<file path="config.mk">
export PLATFORM = asap7
export DESIGN_NAME = mem_access_unit
export DESIGN_NICKNAME = d
export VERILOG_FILES = /design/src/rtl/mem_pkg.sv /design/src/rtl/mem_lane_align.sv /design/src/rtl/mem_access_unit.sv
export SDC_FILE = /design/constraint.sdc
export NUM_CORES = 1
export LEC_CHECK = 0
export BUFFER_PORTS_ARGS = -buffer_cell BUFx2_ASAP7_75t_R
export CORE_ASPECT_RATIO = 0.5
export CORE_MARGIN = 0.5
export CORE_UTILIZATION = 59
export CORNER = TC
export CTS_CLUSTER_DIAMETER = 50
export DETAILED_ROUTE_END_ITERATION = 10
export MAX_ROUTING_LAYER = M5
export PLACE_DENSITY = 0.95
export RECOVER_POWER = 100
export SYNTH_ARGS = -nofsm -noshare
export SYNTH_HDL_FRONTEND = slang
export SYNTH_HIERARCHICAL = 1
export SYNTH_MINIMUM_KEEP_SIZE = 0
export SYNTH_SLANG_ARGS = --single-unit
</file>
<file path="constraint.sdc">
# times in ps, capacitances in fF
create_clock -name clock -period 690 [get_ports clock]
set_input_delay 69 -clock clock [delete_from_list [all_inputs] [get_ports clock]]
set_output_delay 69 -clock clock [all_outputs]
set_load 5 [all_outputs]
</file>
<file path="src/rtl/mem_pkg.sv">
// Shared definitions for the load/store unit: op codes, FSM encoding and byte-lane helpers.
package mem_pkg;

  localparam logic [3:0] OP_LB  = 4'd0;
  localparam logic [3:0] OP_LBU = 4'd1;
  localparam logic [3:0] OP_LH  = 4'd2;
  localparam logic [3:0] OP_LHU = 4'd3;
  localparam logic [3:0] OP_LW  = 4'd4;
  localparam logic [3:0] OP_SB  = 4'd5;
  localparam logic [3:0] OP_SH  = 4'd6;
  localparam logic [3:0] OP_SW  = 4'd7;

  typedef enum logic [1:0] {
    StIdle,
    StAccess,
    StWrite,
    StDone
  } state_e;

  // Illegal op or a half/word access not aligned to its size.
  function automatic logic op_fault(input logic [3:0] op, input logic [1:0] lo);
    logic f;
    f = 1'b0;
    if (op > OP_SW) f = 1'b1;
    if ((op == OP_LH || op == OP_LHU || op == OP_SH) && lo[0]) f = 1'b1;
    if ((op == OP_LW || op == OP_SW) && (lo != 2'b00)) f = 1'b1;
    return f;
  endfunction

  function automatic logic [31:0] load_extract(input logic [31:0] word, input logic [1:0] lo,
                                               input logic [3:0] op);
    logic [7:0]  b;
    logic [15:0] h;
    logic [31:0] r;
    b = word[{lo, 3'b000} +: 8];
    h = lo[1] ? word[31:16] : word[15:0];
    case (op)
      OP_LB:   r = {{24{b[7]}}, b};
      OP_LBU:  r = {24'b0, b};
      OP_LH:   r = {{16{h[15]}}, h};
      OP_LHU:  r = {16'b0, h};
      default: r = word;
    endcase
    return r;
  endfunction

  // Replace the addressed lane(s) of the word just read with the store data.
  function automatic logic [31:0] lane_merge(input logic [31:0] word, input logic [1:0] lo,
                                             input logic [3:0] op, input logic [31:0] wdata);
    logic [31:0] m;
    m = word;
    case (op)
      OP_SB: m[{lo, 3'b000} +: 8] = wdata[7:0];
      OP_SH: begin
        if (lo[1]) m[31:16] = wdata[15:0];
        else       m[15:0]  = wdata[15:0];
      end
      OP_SW:   m = wdata;
      default: m = word;
    endcase
    return m;
  endfunction

endpackage

</file>
<file path="src/rtl/mem_lane_align.sv">
// Combinational byte-lane logic: load extract/extend and store read-modify-write merge.
module mem_lane_align
  import mem_pkg::*;
(
  input  logic [31:0] word,
  input  logic [1:0]  addr_lo,
  input  logic [3:0]  op,
  input  logic [31:0] wdata,
  output logic [31:0] load_data,
  output logic [31:0] merged_word
);

  always_comb begin
    load_data   = load_extract(word, addr_lo, op);
    merged_word = lane_merge(word, addr_lo, op, wdata);
  end

endmodule

</file>
<file path="src/rtl/mem_access_unit.sv">
// Load/store initiator between the MEM stage and a word-only data memory.
module mem_access_unit
  import mem_pkg::*;
#(
  parameter int unsigned ADDR_W = 32,
  parameter int unsigned DATA_W = 32
) (
  input  logic              clock,
  input  logic              reset,
  input  logic              req_valid,
  output logic              req_ready,
  input  logic [31:0]       req_pc,
  input  logic [ADDR_W-1:0] req_addr,
  input  logic [3:0]        req_op,
  input  logic [DATA_W-1:0] req_wdata,
  output logic              resp_valid,
  output logic [DATA_W-1:0] resp_rdata,
  output logic              resp_fault,
  output logic [31:0]       mem_pc,
  output logic [ADDR_W-1:0] mem_address,
  output logic              mem_write_enabled,
  output logic [DATA_W-1:0] mem_write_data,
  input  logic [DATA_W-1:0] mem_read_data
);

  state_e              state_q, state_d;
  logic [31:0]         pc_q, pc_d;
  logic [ADDR_W-1:0]   addr_q, addr_d;
  logic [3:0]          op_q, op_d;
  logic [DATA_W-1:0]   wdata_q, wdata_d;
  logic [DATA_W-1:0]   rdata_q, rdata_d;
  logic [DATA_W-1:0]   merged_q, merged_d;
  logic                fault_q, fault_d;

  logic                accept;
  logic                req_fault;
  logic                busy;
  logic [DATA_W-1:0]   load_data;
  logic [DATA_W-1:0]   merged_word;

  mem_lane_align u_lane_align (
    .word        (mem_read_data),
    .addr_lo     (addr_q[1:0]),
    .op          (op_q),
    .wdata       (wdata_q),
    .load_data   (load_data),
    .merged_word (merged_word)
  );

  assign accept    = req_valid & req_ready;
  assign req_fault = op_fault(req_op, req_addr[1:0]);

  always_comb begin
    state_d  = state_q;
    pc_d     = pc_q;
    addr_d   = addr_q;
    op_d     = op_q;
    wdata_d  = wdata_q;
    rdata_d  = rdata_q;
    merged_d = merged_q;
    fault_d  = fault_q;
    unique case (state_q)
      StIdle, StDone: begin
        state_d = StIdle;
        if (accept) begin
          pc_d    = req_pc;
          addr_d  = req_addr;
          op_d    = req_op;
          wdata_d = req_wdata;
          rdata_d = '0;
          fault_d = req_fault;
          state_d = req_fault ? StDone : StAccess;
        end
      end
      StAccess: begin
        if (op_q == OP_SB || op_q == OP_SH) begin
          merged_d = merged_word;
          state_d  = StWrite;
        end else begin
          if (op_q <= OP_LW) rdata_d = load_data;
          state_d = StDone;
        end
      end
      StWrite: state_d = StDone;
      default: state_d = StIdle;
    endcase
  end

  always_comb begin
    busy              = (state_q == StAccess) || (state_q == StWrite);
    req_ready         = (state_q == StIdle) || (state_q == StDone);
    resp_valid        = (state_q == StDone);
    resp_rdata        = resp_valid ? rdata_q : '0;
    resp_fault        = resp_valid & fault_q;
    mem_address       = busy ? {addr_q[ADDR_W-1:2], 2'b00} : '0;
    mem_pc            = busy ? pc_q : '0;
    // Gated by reset so an abandoned access never commits a write.
    mem_write_enabled = !reset && (((state_q == StAccess) && (op_q == OP_SW)) ||
                                   (state_q == StWrite));
    mem_write_data    = '0;
    if (state_q == StAccess && op_q == OP_SW) mem_write_data = wdata_q;
    else if (state_q == StWrite)              mem_write_data = merged_q;
  end

  always_ff @(posedge clock) begin
    if (reset) begin
      state_q  <= StIdle;
      pc_q     <= '0;
      addr_q   <= '0;
      op_q     <= '0;
      wdata_q  <= '0;
      rdata_q  <= '0;
      merged_q <= '0;
      fault_q  <= 1'b0;
    end else begin
      state_q  <= state_d;
      pc_q     <= pc_d;
      addr_q   <= addr_d;
      op_q     <= op_d;
      wdata_q  <= wdata_d;
      rdata_q  <= rdata_d;
      merged_q <= merged_d;
      fault_q  <= fault_d;
    end
  end

endmodule

</file>
Word level (Yosys, flattened, before mapping). Cells that the tools add are included.

Muxes and demuxes: 22. Add/subtract/negate cells: 1. Multiply operators: 0. Bitwise logic cells: 2. Shift operators: 3. Reduce and logical (&&, ||, !) cells: 20. $lt $le $gt $ge: 2. Equality and inequality tests: 17. Div/mod/pow operators: 0.

Operator list (count): 2-to-1 mux 32 bit (8); one-hot mux 32 bit (4 select lines) (1); one-hot mux 32 bit (3 select lines) (1); one-hot mux 32 bit (2 select lines) (1); 2-to-1 mux 16 bit (3); bitwise mux 32 bit (1); variable shift 8 x 7 -> 32 bit, first input constant (1); variable part select 32 x 6 -> 8 bit (1); variable part select 8 x 7 -> 32 bit (1); equality test 4 x 3 -> 1 bit, second input constant (6); equality test 4 x 2 -> 1 bit, second input constant (4); logical OR 1 bit (7); negator 5 -> 7 bit (1); inequality test 2 bit, second input constant (3); one-hot mux 2 bit (3 select lines) (1); equality test 2 bit, second input constant (2); equality test 4 x 1 -> 1 bit, second input constant (1); greater-than comparator 4 x 3 -> 1 bit, second input constant (1); less-or-equal comparator 4 x 3 -> 1 bit, second input constant (1); logical AND 1 bit (4); logical NOT 4 bit (1); 2-to-1 mux 1 bit (4); 2-to-1 mux 2 bit (2); AND reduction 2 bit (2); other kinds (7) (9).

Memories kept: 0. Bits in registers: 167. Memory bits (read-only): 0. Memory bits (writable): 0. Bits of input ports: 135. Latch bits: 0. Output and inout bits: 132.

Logic depth before layout (Yosys ltp).
Word-level depth: 9. Gate-level depth with buffers: 9. Mapped depth without buffers: 7.

By module. The synthesis kept the hierarchy.

Modules (own cells, without submodules): mem_access_unit (area each 110.473 um2, cells an instance 810, instances 1); mem_lane_align (area each 18.677 um2, cells an instance 162, instances 1).

Worst setup path before layout. Ideal clock, no wire load.

Path type: register to output. From: register state_q[1]. To: output port mem_write_data[0]. Setup slack: 380.7 ps. Cell stages (with the launch flop): 7. Data arrival time: 240.3 ps. Path through: DFFHQNx1 INVx1 OR4x1 OR3x1 BUFx3 BUFx3 OAI22x1.

Cells in the longest elaborated chain, start to end: 3. Elaborated cells on any way between the ends: 5.

RTL lines: from (decl) (line mem_access_unit.sv:26) `state_e state_q, state_d;`; from (signal assigned) (line mem_access_unit.sv:107) `state_q <= StIdle;`; from (signal assigned) (line mem_access_unit.sv:116) `state_q <= state_d;`; equality test 2 bit or equality test 2 x 1 -> 1 bit (tied branches) (line mem_access_unit.sv:102, mem_access_unit.sv:101); 2-to-1 mux 32 bit or logical AND 1 bit (tied branches) (line mem_access_unit.sv:102, mem_access_unit.sv:101); 2-to-1 mux 32 bit (*) (line mem_access_unit.sv:101) `if (state_q == StAccess && op_q == OP_SW) mem_write_data = wdata_q;`; to (decl) (line mem_access_unit.sv:22) `output logic [DATA_W-1:0] mem_write_data,`.

Every way passes the cells marked *; elsewhere a longest branch is shown, timed or not.

Worst setup path after layout.
From: register state_q[0]. To: output port mem_address[5].

Cells in the longest elaborated chain, start to end: 3. Elaborated cells on any way between the ends: 4.

RTL lines: equality test 2 x 1 -> 1 bit or equality test 2 bit (tied branches) (line mem_access_unit.sv:90) `busy = (state_q == StAccess) || (state_q == StWrite);`; logical OR 1 bit (*) (line mem_access_unit.sv:90); 2-to-1 mux 32 bit (*) (line mem_access_unit.sv:95) `mem_address = busy ? {addr_q[ADDR_W-1:2], 2'b00} : '0;`; to (decl) (line mem_access_unit.sv:20) `output logic [ADDR_W-1:0] mem_address,`.

Marked as above.

==> impl_metrics.json <==
{
  "grt-ovfl-total": 0,
  "grt_pass1_wl_mm": 4.67,
  "wl_mm": 3.04,
  "seq_power_share_pct": 38.3,
  "cts_buffer_depth": 2,
  "post_synth.cell_area_avg_um2": 0.133,
  "comb_power_share_pct": 32.8,
  "ys_top_cells_by_count": "OA211x2 (175), DFFHQNx1 (167), NOR2x1 (129)",
  "cts_resized": 0,
  "maxSlewViolCount": 138,
  "finalSetupViolations": 0,
  "cts_setup_buffers": 0,
  "num_rows": 38,
  "p_switching_uw": 332,
  "wl_per_cell_um": 2.43,
  "hold_buffers": 0,
  "cts_buffers": 17,
  "cts_tree": "built",
  "p_leak_nw": 133,
  "gp_congestion": 0.730,
  "relSlewSlack_pct": -36.1,
  "dr_total_vias": 10500,
  "p_per_area_nw_per_um2": 6700,
  "critPathRequiredTime_ps": 621,
  "synth.distinct_cells": 35,
  "vias_per_cell": 8.37,
  "fin_util_pct": 69.3,
  "port_buffers": 264,
  "die_area_um2": 251,
  "syn_to_final_growth_pct": 14.7,
  "p_int_uw": 660,
  "end_kind": "primary output",
  "detail-route-antenna-nets": 0,
  "drive_gt1_share_pct": 45.2,
  "root_buffer": "BUFx4",
  "clk_latency_ps": 85,
  "clock-sinks": 167,
  "status": "complete, but fails checks",
  "pwr-share-clk_pct": 28.8,
  "peakVddDrop_v": 0.00309,
  "cp_max_fo": 93,
  "grt_max_degree": 137,
  "min_period_over_period_pct": 75.7,
  "fmaxAchievable_ghz": 1.91,
  "worstSetupPathType": "reg2out",
  "yosysSeqAreaShare_pct": 37.7,
  "grtUsageTotal_pct": 18.5,
  "netlist_instances": 972,
  "hpwl_mm": 2.19,
  "violations": "slew limit",
  "die_h_um": 11.5,
  "cts.htree.levels": 4,
  "drv_cap": 0,
  "p_sw_share_pct": 33.5,
  "reg2reg_slack_ps": 231,
  "ys_warn_count": 33,
  "fin_tns_setup_ps": 0,
  "path_clk_slew_ps": 19,
  "clock_skew_ps": 5.45,
  "synth.area.top_cells": "DFFHQNx1 (38%), OA211x2 (16%), NOR2x1 (8.7%)",
  "worstPathArrival_ps": 454,
  "drc": 0,
  "yosysTopAreaCell": "DFFHQNx1",
  "tightest_slew_ps": 436,
  "synth_flop_cell": "DFFHQNx1",
  "fin_nets": 1299,
  "n_antenna_cell": 0,
  "final_cell_count_no_fill": 1252,
  "ys_ff_latch": 167,
  "final_hold_viol_count": 0,
  "start_kind": "flip-flop",
  "finalPower_uw": 993,
  "syn_area_um2": 129,
  "ios": 267,
  "dp_cells": 1221,
  "start_util_pct": 60.4,
  "grt_setup_unrepaired": "no",
  "period_minus_slack_ps": 523,
  "async_reset_ff_share_pct": 0,
  "die_w_um": 21.9,
  "drtPass1Iterations": 7,
  "yosys.cell_count.top_type": "OA211x2",
  "pre_cts_slack_ps": 275,
  "synth_top_area_share_pct": 37.7,
  "core_um2": 214,
  "grt_pass1_vias": 9557,
  "fin_ws_ps": 167,
  "hp-class": "in2reg",
  "fillCellCount": 987,
  "drt_iter0_markers": 453
}
==> state kept, by name (all words and copies together), names as in the netlist <==
name      count
addr_q       32
op_q          4
pc_q         32
rdata_q      32
state_q       2
wdata_q      32
merged_q     32
fault_q       1
==> critical path, cell delays in order, from the launching register on <==
cell and delay [ps]:
DFFHQNx1 72, XNOR2x1 59, BUFx6f 51, NOR2x1 48, BUFx2 42
==> final timing paths <==
| kind | start | endpoint | cells after the start |
|---|---|---|---|
| min | req_addr[19] | addr_q[19]$_SDFFE_PP0P_ | 2 |
| min reg2reg | rdata_q[17]$_SDFFE_PP0P_ | rdata_q[17]$_SDFFE_PP0P_ | 2 |
| max | state_q[0]$_SDFF_PP0_ | mem_address[5] | 4 |
| max reg2reg | state_q[0]$_SDFF_PP0_ | addr_q[3]$_SDFFE_PP0P_ | 4 |
==> cells by family (layout without fill, tap and decap cells) <==
family | after synthesis | after routing | share of synthesized area (%)
xor+xnor | 2 | 2 | 0.271
other cells | 1 | 2 | 0.0339
flops | 167 | 167 | 37.7
compound gates | 380 | 380 | 34.2
buf+inv | 149 | 352 | 8.88
simple gates | 273 | 273 | 18.9
==> metal layers <==
metal | wire length, µm | global-route usage [%]
M6 | 0 | -
M7 | 0 | -
M5 | 170 | 4.93
M3 | 1370 | 26.4
M2 | 1020 | 32.5
M4 | 484 | 6.22
==> layout by cell type (no fill, tap or decap), drive strengths merged <==
master / count
AO222: 16
NOR2: 129
AND5: 2
OR3: 1
AO221: 24
INV: 55
BUF: 297
OAI21: 3
XNOR2: 2
NAND2: 99
OAI22: 32
AO211: 3
AO22: 3
AO32: 8
AND2: 13
TIELO: 2
OR5: 1
AOI21: 1
AO21: 113
OA211: 175
AND4: 11
DFFHQN: 167
OR2: 3
AND3: 13
OR4: 1
OA21: 2
==> stage by stage <==
step                area, µm²  hold slack [ps]
floorplan                 129             73.0
global placement          142             75.6
detailed placement        142             75.4
CTS                       148             12.3
global route              148             8.66
finish                    148             14.0
==> power groups by stage <==
stage | Sequential [mW] | Combinational (mW) | Clock [mW]
after floorplan | 0.386 | 0.289 | 0
after global placement | 0.389 | 0.311 | 0
after detailed placement | 0.390 | 0.315 | 0
after CTS | 0.381 | 0.316 | 0.287
after global routing | 0.382 | 0.335 | 0.296
final | 0.381 | 0.326 | 0.286
==> cell type report <==
| cell class | count | area (µm²) | share of cell area [%] |
|---|---|---|---|
| multi-input combinational | 655 | 68.9 | 46.5 |
| sequential | 167 | 48.7 | 32.9 |
| timing repair buffer | 271 | 19.9 | 13.4 |
| clock buffer | 26 | 5.64 | 3.81 |
| inverter | 50 | 2.25 | 1.52 |
| tap | 76 | 2.22 | 1.50 |
| clock inverter | 5 | 0.467 | 0.315 |
| tie | 2 | 0.0875 | 0.0590 |
Power figures use the tool's default switching activity.
